## src/rtl/pixel_cmd_pkg.sv

```systemverilog
// Shared types, opcodes and argument counts for the pixel command parser.
// Optional feature macro: RECT_FILL_EN (enables the RECT opcode).
package pixel_cmd_pkg;

    localparam int unsigned BYTE_W     = 8;
    localparam int unsigned COORD_W    = 6;
    localparam int unsigned COLOR_W    = 12;
    localparam int unsigned ARG_CNT_W  = 3;
    // Largest packet (RECT) keeps 5 argument bytes; its 6th (c_lo) is used straight off the bus.
    localparam int unsigned MAX_STORED = 5;

    localparam logic [BYTE_W-1:0] OP_PIXEL = 8'h01;
    localparam logic [BYTE_W-1:0] OP_CLEAR = 8'h02;
    localparam logic [BYTE_W-1:0] OP_RECT  = 8'h03;

    localparam int unsigned PIXEL_ARGS = 4;
    localparam int unsigned CLEAR_ARGS = 2;
    localparam int unsigned RECT_ARGS  = 6;

    typedef logic [COLOR_W-1:0] color_t;
    typedef logic [COORD_W-1:0] coord_t;

    typedef enum logic [1:0] {
        IDLE = 2'd0,
        ARGS = 2'd1,
        FILL = 2'd2
    } state_t;

    // Index of the final argument byte for a given opcode.
    function automatic logic [ARG_CNT_W-1:0] last_arg_idx(input logic [BYTE_W-1:0] op);
        case (op)
            OP_PIXEL: return ARG_CNT_W'(PIXEL_ARGS - 1);
            OP_CLEAR: return ARG_CNT_W'(CLEAR_ARGS - 1);
            default:  return ARG_CNT_W'(RECT_ARGS - 1);
        endcase
    endfunction

endpackage

```

## src/rtl/fill_scanner.sv

```systemverilog
// Row-major rectangle scanner: emits one coordinate per WRITE_GAP+1 cycles.
// The start cycle itself emits (x0,y0) so the first write lands one cycle later.
module fill_scanner
    import pixel_cmd_pkg::*;
#(
    parameter int unsigned WRITE_GAP = 0
) (
    input  logic   clk,
    input  logic   rst_n,
    input  logic   start,
    input  logic   abort,
    input  logic   advance,
    input  coord_t x0,
    input  coord_t y0,
    input  coord_t x1,
    input  coord_t y1,
    output logic   emit_c,
    output coord_t cur_x_c,
    output coord_t cur_y_c,
    output logic   last_c
);

    localparam int unsigned GAP_W = (WRITE_GAP > 0) ? $clog2(WRITE_GAP + 1) : 1;
    localparam logic [GAP_W-1:0] GAP_LOAD = GAP_W'(WRITE_GAP);

    logic             active_q;
    coord_t           cx_q, cy_q;
    coord_t           row_x0_q, end_x_q, end_y_q;
    logic [GAP_W-1:0] gap_q;

    coord_t end_x_c, end_y_c, row_x0_c;
    coord_t next_x_c, next_y_c;

    // Current point, bounds (bypassed from inputs on start) and next row-major point.
    always_comb begin
        cur_x_c  = start ? x0 : cx_q;
        cur_y_c  = start ? y0 : cy_q;
        end_x_c  = start ? x1 : end_x_q;
        end_y_c  = start ? y1 : end_y_q;
        row_x0_c = start ? x0 : row_x0_q;
        emit_c   = start | (active_q & advance & (gap_q == '0));
        last_c   = (cur_x_c == end_x_c) && (cur_y_c == end_y_c);
        next_x_c = cur_x_c + 6'd1;
        next_y_c = cur_y_c;
        if (cur_x_c == end_x_c) begin
            next_x_c = row_x0_c;
            next_y_c = cur_y_c + 6'd1;
        end
    end

    // Scan position, bounds and pacing counter.
    always_ff @(posedge clk or negedge rst_n) begin
        if (!rst_n) begin
            active_q <= 1'b0;
            cx_q     <= '0;
            cy_q     <= '0;
            row_x0_q <= '0;
            end_x_q  <= '0;
            end_y_q  <= '0;
            gap_q    <= '0;
        end else if (abort) begin
            active_q <= 1'b0;
            gap_q    <= '0;
        end else begin
            if (start) begin
                row_x0_q <= x0;
                end_x_q  <= x1;
                end_y_q  <= y1;
            end
            if (emit_c) begin
                active_q <= ~last_c;
                cx_q     <= next_x_c;
                cy_q     <= next_y_c;
                gap_q    <= GAP_LOAD;
            end else if (active_q && (gap_q != '0)) begin
                gap_q <= gap_q - GAP_W'(1);
            end
        end
    end

endmodule

```

## src/rtl/pixel_cmd_parser.sv

```systemverilog
// Decodes SPI command bytes into a pixel-write stream for the LED matrix.
// Optional feature macro: RECT_FILL_EN (decodes opcode 0x03 as a rectangle fill).
module pixel_cmd_parser
    import pixel_cmd_pkg::*;
#(
    parameter int unsigned DIM       = 64,
    parameter int unsigned WRITE_GAP = 0
) (
    input  logic        clk_in,
    input  logic        resetn,
    input  logic        rx_valid,
    input  logic [7:0]  rx_byte,
    input  logic        pkt_abort,
    output logic        write_en,
    output logic [5:0]  write_x,
    output logic [5:0]  write_y,
    output logic [11:0] write_color,
    output logic        busy,
    output logic        err,
    output logic [7:0]  drop_cnt
);

    state_t                               state_q, state_d;
    logic [ARG_CNT_W-1:0]                 arg_cnt_q, arg_cnt_d;
    logic [MAX_STORED-1:0][COORD_W-1:0]   args_q, args_d;
    logic [BYTE_W-1:0]                    op_q, op_d;
    color_t                               fill_color_q, fill_color_d;

    logic        write_en_d;
    coord_t      write_x_d, write_y_d;
    color_t      write_color_d;
    logic        busy_d, err_d;
    logic [7:0]  drop_cnt_d;

    logic        opcode_known_c;
    logic        final_arg_c;
    logic        rect_bad_c;
    logic        start_c;
    coord_t      sx0_c, sy0_c, sx1_c, sy1_c;
    color_t      start_color_c;

    logic        scan_emit_c;
    coord_t      scan_x_c, scan_y_c;
    logic        scan_last_c;

    // Upper argument bits only matter for some opcodes/builds.
    logic        unused_args_c;
    assign unused_args_c = ^args_q;

    // Opcode recognition for the byte arriving in IDLE.
    always_comb begin
`ifdef RECT_FILL_EN
        opcode_known_c = (rx_byte == OP_PIXEL) || (rx_byte == OP_CLEAR) || (rx_byte == OP_RECT);
`else
        opcode_known_c = (rx_byte == OP_PIXEL) || (rx_byte == OP_CLEAR);
`endif
    end

    // Final-argument detection and fill launch parameters.
    always_comb begin
        final_arg_c   = (state_q == ARGS) && rx_valid && !pkt_abort &&
                        (arg_cnt_q == last_arg_idx(op_q));
        rect_bad_c    = 1'b0;
        start_c       = 1'b0;
        sx0_c         = '0;
        sy0_c         = '0;
        sx1_c         = coord_t'(DIM - 1);
        sy1_c         = coord_t'(DIM - 1);
        start_color_c = {args_q[0][3:0], rx_byte};
        if (final_arg_c && (op_q == OP_CLEAR)) begin
            start_c = 1'b1;
        end
`ifdef RECT_FILL_EN
        if (op_q == OP_RECT) begin
            sx0_c         = args_q[0];
            sy0_c         = args_q[1];
            sx1_c         = args_q[2];
            sy1_c         = args_q[3];
            start_color_c = {args_q[4][3:0], rx_byte};
            rect_bad_c    = final_arg_c && ((args_q[0] > args_q[2]) || (args_q[1] > args_q[3]));
            start_c       = final_arg_c && !rect_bad_c;
        end
`endif
    end

    fill_scanner #(
        .WRITE_GAP (WRITE_GAP)
    ) u_scanner (
        .clk     (clk_in),
        .rst_n   (resetn),
        .start   (start_c),
        .abort   (pkt_abort),
        .advance ((state_q == FILL) && !pkt_abort),
        .x0      (sx0_c),
        .y0      (sy0_c),
        .x1      (sx1_c),
        .y1      (sy1_c),
        .emit_c  (scan_emit_c),
        .cur_x_c (scan_x_c),
        .cur_y_c (scan_y_c),
        .last_c  (scan_last_c)
    );

    // Next-state and registered-output decode.
    always_comb begin
        state_d       = state_q;
        arg_cnt_d     = arg_cnt_q;
        args_d        = args_q;
        op_d          = op_q;
        fill_color_d  = fill_color_q;
        write_en_d    = 1'b0;
        write_x_d     = write_x;
        write_y_d     = write_y;
        write_color_d = write_color;
        err_d         = err;
        drop_cnt_d    = drop_cnt;

        if (pkt_abort) begin
            state_d   = IDLE;
            arg_cnt_d = '0;
        end else begin
            case (state_q)
                IDLE: begin
                    if (rx_valid) begin
                        if (opcode_known_c) begin
                            op_d      = rx_byte;
                            arg_cnt_d = '0;
                            state_d   = ARGS;
                        end else begin
                            err_d = 1'b1;
                        end
                    end
                end
                ARGS: begin
                    if (final_arg_c) begin
                        arg_cnt_d = '0;
                        state_d   = IDLE;
                        if (op_q == OP_PIXEL) begin
                            write_en_d    = 1'b1;
                            write_x_d     = args_q[0];
                            write_y_d     = args_q[1];
                            write_color_d = {args_q[2][3:0], rx_byte};
                        end
                        if (rect_bad_c) begin
                            err_d = 1'b1;
                        end
                        if (start_c) begin
                            fill_color_d = start_color_c;
                            state_d      = scan_last_c ? IDLE : FILL;
                        end
                    end else if (rx_valid) begin
                        args_d[arg_cnt_q] = rx_byte[COORD_W-1:0];
                        arg_cnt_d         = arg_cnt_q + 3'd1;
                    end
                end
                FILL: begin
                    if (rx_valid) begin
                        err_d = 1'b1;
                        if (drop_cnt != 8'hFF) begin
                            drop_cnt_d = drop_cnt + 8'd1;
                        end
                    end
                    if (scan_emit_c && scan_last_c) begin
                        state_d = IDLE;
                    end
                end
                default: state_d = IDLE;
            endcase
        end

        if (scan_emit_c) begin
            write_en_d    = 1'b1;
            write_x_d     = scan_x_c;
            write_y_d     = scan_y_c;
            write_color_d = start_c ? start_color_c : fill_color_q;
        end

        busy_d = (state_d == FILL);
    end

    // State and output registers.
    always_ff @(posedge clk_in or negedge resetn) begin
        if (!resetn) begin
            state_q      <= IDLE;
            arg_cnt_q    <= '0;
            args_q       <= '0;
            op_q         <= '0;
            fill_color_q <= '0;
            write_en     <= 1'b0;
            write_x      <= '0;
            write_y      <= '0;
            write_color  <= '0;
            busy         <= 1'b0;
            err          <= 1'b0;
            drop_cnt     <= '0;
        end else begin
            state_q      <= state_d;
            arg_cnt_q    <= arg_cnt_d;
            args_q       <= args_d;
            op_q         <= op_d;
            fill_color_q <= fill_color_d;
            write_en     <= write_en_d;
            write_x      <= write_x_d;
            write_y      <= write_y_d;
            write_color  <= write_color_d;
            busy         <= busy_d;
            err          <= err_d;
            drop_cnt     <= drop_cnt_d;
        end
    end

endmodule

```

## config.mk

```make
export PLATFORM = asap7
export DESIGN_NAME = pixel_cmd_parser
export DESIGN_NICKNAME = d
export VERILOG_FILES = /design/src/rtl/pixel_cmd_pkg.sv /design/src/rtl/fill_scanner.sv /design/src/rtl/pixel_cmd_parser.sv
export SDC_FILE = /design/constraint.sdc
export NUM_CORES = 1
export LEC_CHECK = 0
export ABC_AREA = 1
export BUFFER_PORTS_ARGS = -buffer_cell BUFx2_ASAP7_75t_R
export CELL_PAD_IN_SITES_DETAIL_PLACEMENT = 1
export CELL_PAD_IN_SITES_GLOBAL_PLACEMENT = 1
export CORE_MARGIN = 1
export CORE_UTILIZATION = 50
export CORNER = TC
export DETAILED_ROUTE_END_ITERATION = 7
export PLACE_DENSITY_LB_ADDON = 0.12
export SYNTH_ARGS = -nofsm -noshare
export SYNTH_HDL_FRONTEND = slang
export SYNTH_HIERARCHICAL = 1
export SYNTH_MINIMUM_KEEP_SIZE = 0
export SYNTH_SLANG_ARGS = --single-unit
```

## constraint.sdc

```tcl
# times in ps, capacitances in fF
create_clock -name clk_in -period 680 [get_ports clk_in]
set_clock_uncertainty 20 [all_clocks]
set_input_delay 34 -clock clk_in [delete_from_list [all_inputs] [get_ports clk_in]]
set_output_delay 34 -clock clk_in [all_outputs]
set_load 2 [all_outputs]
```

==> summary.txt, run 1 <==
Synth-to-Final Area Change: 13.4%
drt pass-1 iters: 3
total number of vias: 6673
I/O pins: 47
CTS Buf Count: 9
crit path time final: 615 ps
register bit total from synthesis: 107
die width: 16.1 um
area of the core: 193 sq um
Leak Pwr: 86.6 nW
Worst setup EP type: flip-flop
Slew Limit Fails: 0
CTS H-tree lvls: 3
grt ovf: 0
WS Path Type: reg2reg
final hold vios: 0
commonest non-fill, non-tap cell in the layout: NOR2x1
Setup TNS Final: 0 ps
final wirelength: 2050 um
Slew headroom: 0.342
crit-path max FO: 38
Post-Syn Instances: 716
pin count of the biggest net entering global routing: 42
global-route wire length before repair: 3300 um
Max Buffers Root-to-Sink: 2
Worst-path clk slew: 32 ps
Placed Area: 108 sq um
period utilization: 0.904
vias in the first global route: 6543
most frequent cells in the layout: NOR2x1, TIEHIx1, DFFASRHQNx1, AO21x1, INVx1
Total Die Area: 259 sq um
routability congestion estimate: 0.568
GRT Overall Usage: 0.0978
Max Clk Rate: 1630 MHz
Setup WS pre-CTS: 73.3 ps
Port Buffers: 46
VDD IR-drop max: 1100 uV
Max-Cap Viols: 0
dpl cells: 969
Critical Path Source Type: flip-flop
antenna-violating nets left: 0
Nets: 923
PD cells: 3020 mW/mm^2
post-synthesis sequential area ratio: 0.409
unrepaired setup endpoints after global routing: false
Die Height: 16.1 um
Final Setup Violations: 0
share of layout cells above drive strength 1: 0.204
hold crit path type: in2reg
drt wl/cell: 2.02 um
cell row count: 51
yosys warns: 33
number of diodes: 0
Slew @ Worst Pin: 210 ps
Initial Util: 0.513
Mapped Area: 99.1 sq um
final instance area: 112 sq um
Worst EP required: 723 ps
post_cts resized: 0
detail-routed via count per cell: 6.56
total clock sinks: 107
status: finished, final reports clean
post-route setup slack: 65.0 ps
CTS tree: built
post-synthesis cell type count: 30
CTS root buffer: BUFx4
final HPWL from detailed placement: 1470 um
worst skew pair latency: 68 ps
fillcell total: 1471
Final Non-Filler Cells: 1018
First DRT Iteration DRCs: 122
crit path DAT: 658 ps
# DRC: 0
syn_area_per_cell: 0.138 sq um
==> registers in the layout, summed over array words and instances (netlist names), 8 cells and up <==
signal        cells
op_q              8
drop_cnt          8
fill_color_q     12
write_color      12
args_q           16
==> layout make-up <==
class | count | area [sq um] | share of cell area
well taps | 102 | 2.97 | 0.0265
multi-input cells | 490 | 51.2 | 0.455
inverters | 83 | 3.69 | 0.0328
clock inverters | 6 | 0.598 | 0.00532
clock buffers | 10 | 1.09 | 0.00973
repair buffers | 88 | 6.56 | 0.0584
flip-flops and latches | 107 | 40.6 | 0.361
tie cells | 132 | 5.77 | 0.0514
==> power breakdown <==
part / internal, mW / switching (mW)
Combinational: 0.0286 / 0.0367
Sequential: 0.162 / 0.00921
Clock: 0.0344 / 0.0684
==> synthesized netlist by cell type <==
library cell	instances	area (sq um)
NOR2x1	130	11.4
DFFASRHQNx1	107	40.6
AO21x1	88	7.70
INVx1	79	3.46
NAND2x1	60	5.25
AOI21x1	38	4.43
OAI21x1	37	4.32
XOR2x2	27	4.33
NOR3x1	26	4.17
AND2x2	25	2.19
BUFx2	17	1.24
OR3x1	12	1.05
AND3x1	8	0.700
BUFx3	8	0.700
NAND2x2	6	0.875
NAND3x1	6	0.962
NOR2x2	6	0.875
BUFx12f	4	1.05
BUFx6f	4	0.583
INVx2	4	0.233
OA21x2	4	0.408
OR2x2	4	0.350
XNOR2x2	4	0.642
AND4x1	3	0.306
AOI211x1	2	0.350
NAND3x2	2	0.583
TIEHIx1	2	0.0875
AND5x1	1	0.117
TIELOx1	1	0.0437
XOR2x1	1	0.175
==> cell families after synthesis <==
group | share of synthesized area
other | 0.00132
buffers and inverters | 0.0733
AND/OR/NAND/NOR | 0.291
AO/OA/AOI/OAI | 0.174
flip-flops | 0.409
XOR/XNOR | 0.0519
==> path summary, 6_finish.rpt <==
check | from | slack [ps] | to | cells after the start
setup / recovery | op_q[1]$_DFFE_PN0P_ | 65 | u_scanner/cx_q[3]$_DFFE_PN0P_ | 16
hold / removal | rx_byte[1] | 4 | fill_color_q[1]$_DFFE_PN0P_ | 4
setup reg to reg | op_q[1]$_DFFE_PN0P_ | 65 | u_scanner/cx_q[3]$_DFFE_PN0P_ | 16
hold reg to reg | op_q[3]$_DFFE_PN0P_ | 43 | op_q[3]$_DFFE_PN0P_ | 1
max in group asynchronous | resetn | 504 | state_q[0]$_DFF_PN0_ | 5
min in group asynchronous | resetn | 10 | write_x[0]$_DFFE_PN0P_ | 4
==> metrics by stage <==
| step | utilization | hold slack, ps | power, mW |
|---|---|---|---|
| 2_1_floorplan | - | -7.16 | 0.225 |
| 3_3_place_gp | 0.560 | 40.2 | 0.237 |
| 3_5_place_dp | 0.560 | 40.9 | 0.239 |
| 4_1_cts | 0.581 | 0.0777 | 0.341 |
| 5_1_grt | 0.581 | 0.794 | 0.350 |
| 6_report | 0.581 | 3.74 | 0.340 |
==> worst max-delay path: stages (launching register included) <==
cell	delay [ps]
DFFASRHQNx1	76
INVx2	18
NAND2x1	15
NOR2x1	14
NAND2x1	15
INVx1	61
NAND2x1	49
INVx2	16
BUFx3	58
NAND2x1	38
OAI21x1	24
XNOR2x2	37
NOR2x1	16
NAND3x2	52
INVx2	44
NAND2x1	26
AOI21x1	13
==> metal layers <==
layer	GRT usage	wire [um]	up-vias
M4	0.0140	117	45
M5	0.0220	42	0
M6	0	0	0
M2	0.215	768	3827
M1	-	-	2520
M7	0	0	-
M3	0.220	1120	281
==> what timing repair did <==
| action | in CTS | in global routing |
|---|---|---|
| setup buffers | 0 | 0 |
| endpoints found under the hold margin | 89 | 1 |
| hold buffers | 32 | 1 |
No activity file was read; power rests on OpenSTA's default activity.
==> inputs of run 2 (changes only) <==
- CELL_PAD_IN_SITES_DETAIL_PLACEMENT: 1 -> unset
- CELL_PAD_IN_SITES_GLOBAL_PLACEMENT: 1 -> unset
- CORE_UTILIZATION: 50 -> 56
==> run 2 against run 1 <==
Sequential power about the same. Wire length is 15% lower. Flip-flop and latch count did not move. Largest power group unchanged. Final area is essentially flat. Clock-buffer cell count did not move. Maximum frequency decreased by 4.8%. Final cell count decreased by 0.59%. Largest cell class unchanged.
==> summary.txt, run 2 (synthesized netlist as in run 1, its figures left out) <==
Final Setup Violations: 0
crit-path max FO: 30
Placed Area: 108 sq um
CTS Buf Count: 9
total number of vias: 6377
Port Buffers: 46
commonest non-fill, non-tap cell in the layout: NOR2x1
Nets: 924
share of layout cells above drive strength 1: 0.204
Die Height: 15.3 um
global-route wire length before repair: 2910 um
status: finished, final reports clean
Critical Path Source Type: flip-flop
CTS root buffer: BUFx4
detail-routed via count per cell: 6.30
WS Path Type: reg2reg
final hold vios: 0
Worst-path clk slew: 29 ps
routability congestion estimate: 0.539
final instance area: 112 sq um
unrepaired setup endpoints after global routing: false
CTS tree: built
total clock sinks: 107
worst skew pair latency: 69 ps
number of diodes: 0
Synth-to-Final Area Change: 13.4%
Max-Cap Viols: 0
VDD IR-drop max: 1510 uV
Max Clk Rate: 1550 MHz
die width: 15.3 um
period utilization: 0.950
Final Non-Filler Cells: 1012
drt pass-1 iters: 3
CTS H-tree lvls: 3
Worst EP required: 711 ps
vias in the first global route: 6017
# DRC: 0
Slew Limit Fails: 0
Max Buffers Root-to-Sink: 2
Setup WS pre-CTS: 39.8 ps
PD cells: 2930 mW/mm^2
Slew headroom: 0.217
Setup TNS Final: 0 ps
antenna-violating nets left: 0
dpl cells: 963
drt wl/cell: 1.72 um
most frequent cells in the layout: NOR2x1, TIEHIx1, DFFASRHQNx1, AO21x1, BUFx2
Total Die Area: 234 sq um
First DRT Iteration DRCs: 138
Slew @ Worst Pin: 251 ps
final wirelength: 1750 um
Post-CTS Setup Bufs: 0
post-route setup slack: 34.3 ps
GRT Overall Usage: 0.0961
crit path DAT: 676 ps
Regs by FF count: args_q (16), fill_color_q (12), write_color (12)
final HPWL from detailed placement: 1260 um
Leak Pwr: 86.6 nW
I/O pins: 47
area of the core: 171 sq um
pin count of the biggest net entering global routing: 58
max reg flops: 16
Initial Util: 0.578
post_cts resized: 0
hold crit path type: in2async
Worst setup EP type: flip-flop
Largest Register: args_q
crit path time final: 646 ps
grt ovf: 0
cell row count: 48
## run 2: cell types whose count changed in the layout (fill, tap and decap cells not counted), sizes merged
cell	change
BUF	+1
INV	-2
CKINVDC	+1
## run 2: what timing repair did
action,4_1_cts,5_1_grt
hold buffers,33,1
setup endpoints to repair,0,0
hold endpoints to repair,76,2
## run 2: power by group
part	total (mW)	leakage, nW	switching [mW]	internal [mW]
logic	0.0645	64.5	0.0357	0.0287
registers	0.172	20.3	0.00899	0.163
clock network	0.0930	1.69	0.0633	0.0296
total	0.329	86.6	0.108	0.221
## run 2: per-layer routing
layer  wire [um]  part of all wire  track usage
M5            42             0.024       0.0230
M4           118             0.068       0.0212
M7             0                 0            0
M3           914              0.52        0.203
M2           670              0.38        0.221
M6             0                 0            0
## run 2: path summary, 6_finish.rpt
| check | start | endpoint | slack [ps] | cells after the start |
|---|---|---|---|---|
| min in group clk_in | pkt_abort | u_scanner/active_q$_DFFE_PN0P_ | 5 | 4 |
| setup / recovery | op_q[1]$_DFFE_PN0P_ | u_scanner/cx_q[4]$_DFFE_PN0P_ | 34 | 18 |
| hold / removal | resetn | u_scanner/end_y_q[3]$_DFFE_PN0N_ | 0.2 | 3 |
| hold reg to reg | op_q[3]$_DFFE_PN0P_ | op_q[3]$_DFFE_PN0P_ | 43 | 1 |
| setup reg to reg | op_q[1]$_DFFE_PN0P_ | u_scanner/cx_q[4]$_DFFE_PN0P_ | 34 | 18 |
| max in group asynchronous | resetn | args_q[14]$_DFFE_PN0P_ | 563 | 3 |
## run 2: layout make-up
| type | instances | area (sq um) |
|---|---|---|
| Inverter | 83 | 3.69 |
| Clock buffer | 10 | 0.991 |
| Fill cell | 947 | 59.1 |
| Timing Repair Buffer | 89 | 6.69 |
| Tie cell | 132 | 5.77 |
| Multi-Input combinational cell | 490 | 51.2 |
| Tap cell | 96 | 2.80 |
| Sequential cell | 107 | 40.6 |
| Clock inverter | 5 | 0.671 |
## run 2: critical path, cell delays in order, from the launching register on
cell and delay, ps:
DFFASRHQNx1 77, INVx2 20, NOR2x1 18, NAND2x2 20, NOR2x2 20, NOR2x2 15
NOR2x2 17, NAND3x2 50, INVx1 29, NAND2x1 24, INVx2 52, BUFx6f 53
AOI21x1 28, XOR2x2 33, NOR2x1 18, NAND3x2 36, INVx2 42, NOR2x1 21
OAI21x1 15
## run 2: through the flow
step	hold WS [ps]	utilization	total power, mW
2_1_floorplan	-7.16	-	0.225
6_report	0.247	0.655	0.329
3_5_place_dp	40.8	0.631	0.238
5_1_grt	3.73	0.655	0.340
4_1_cts	1.28	0.655	0.331
3_3_place_gp	40.6	0.631	0.237
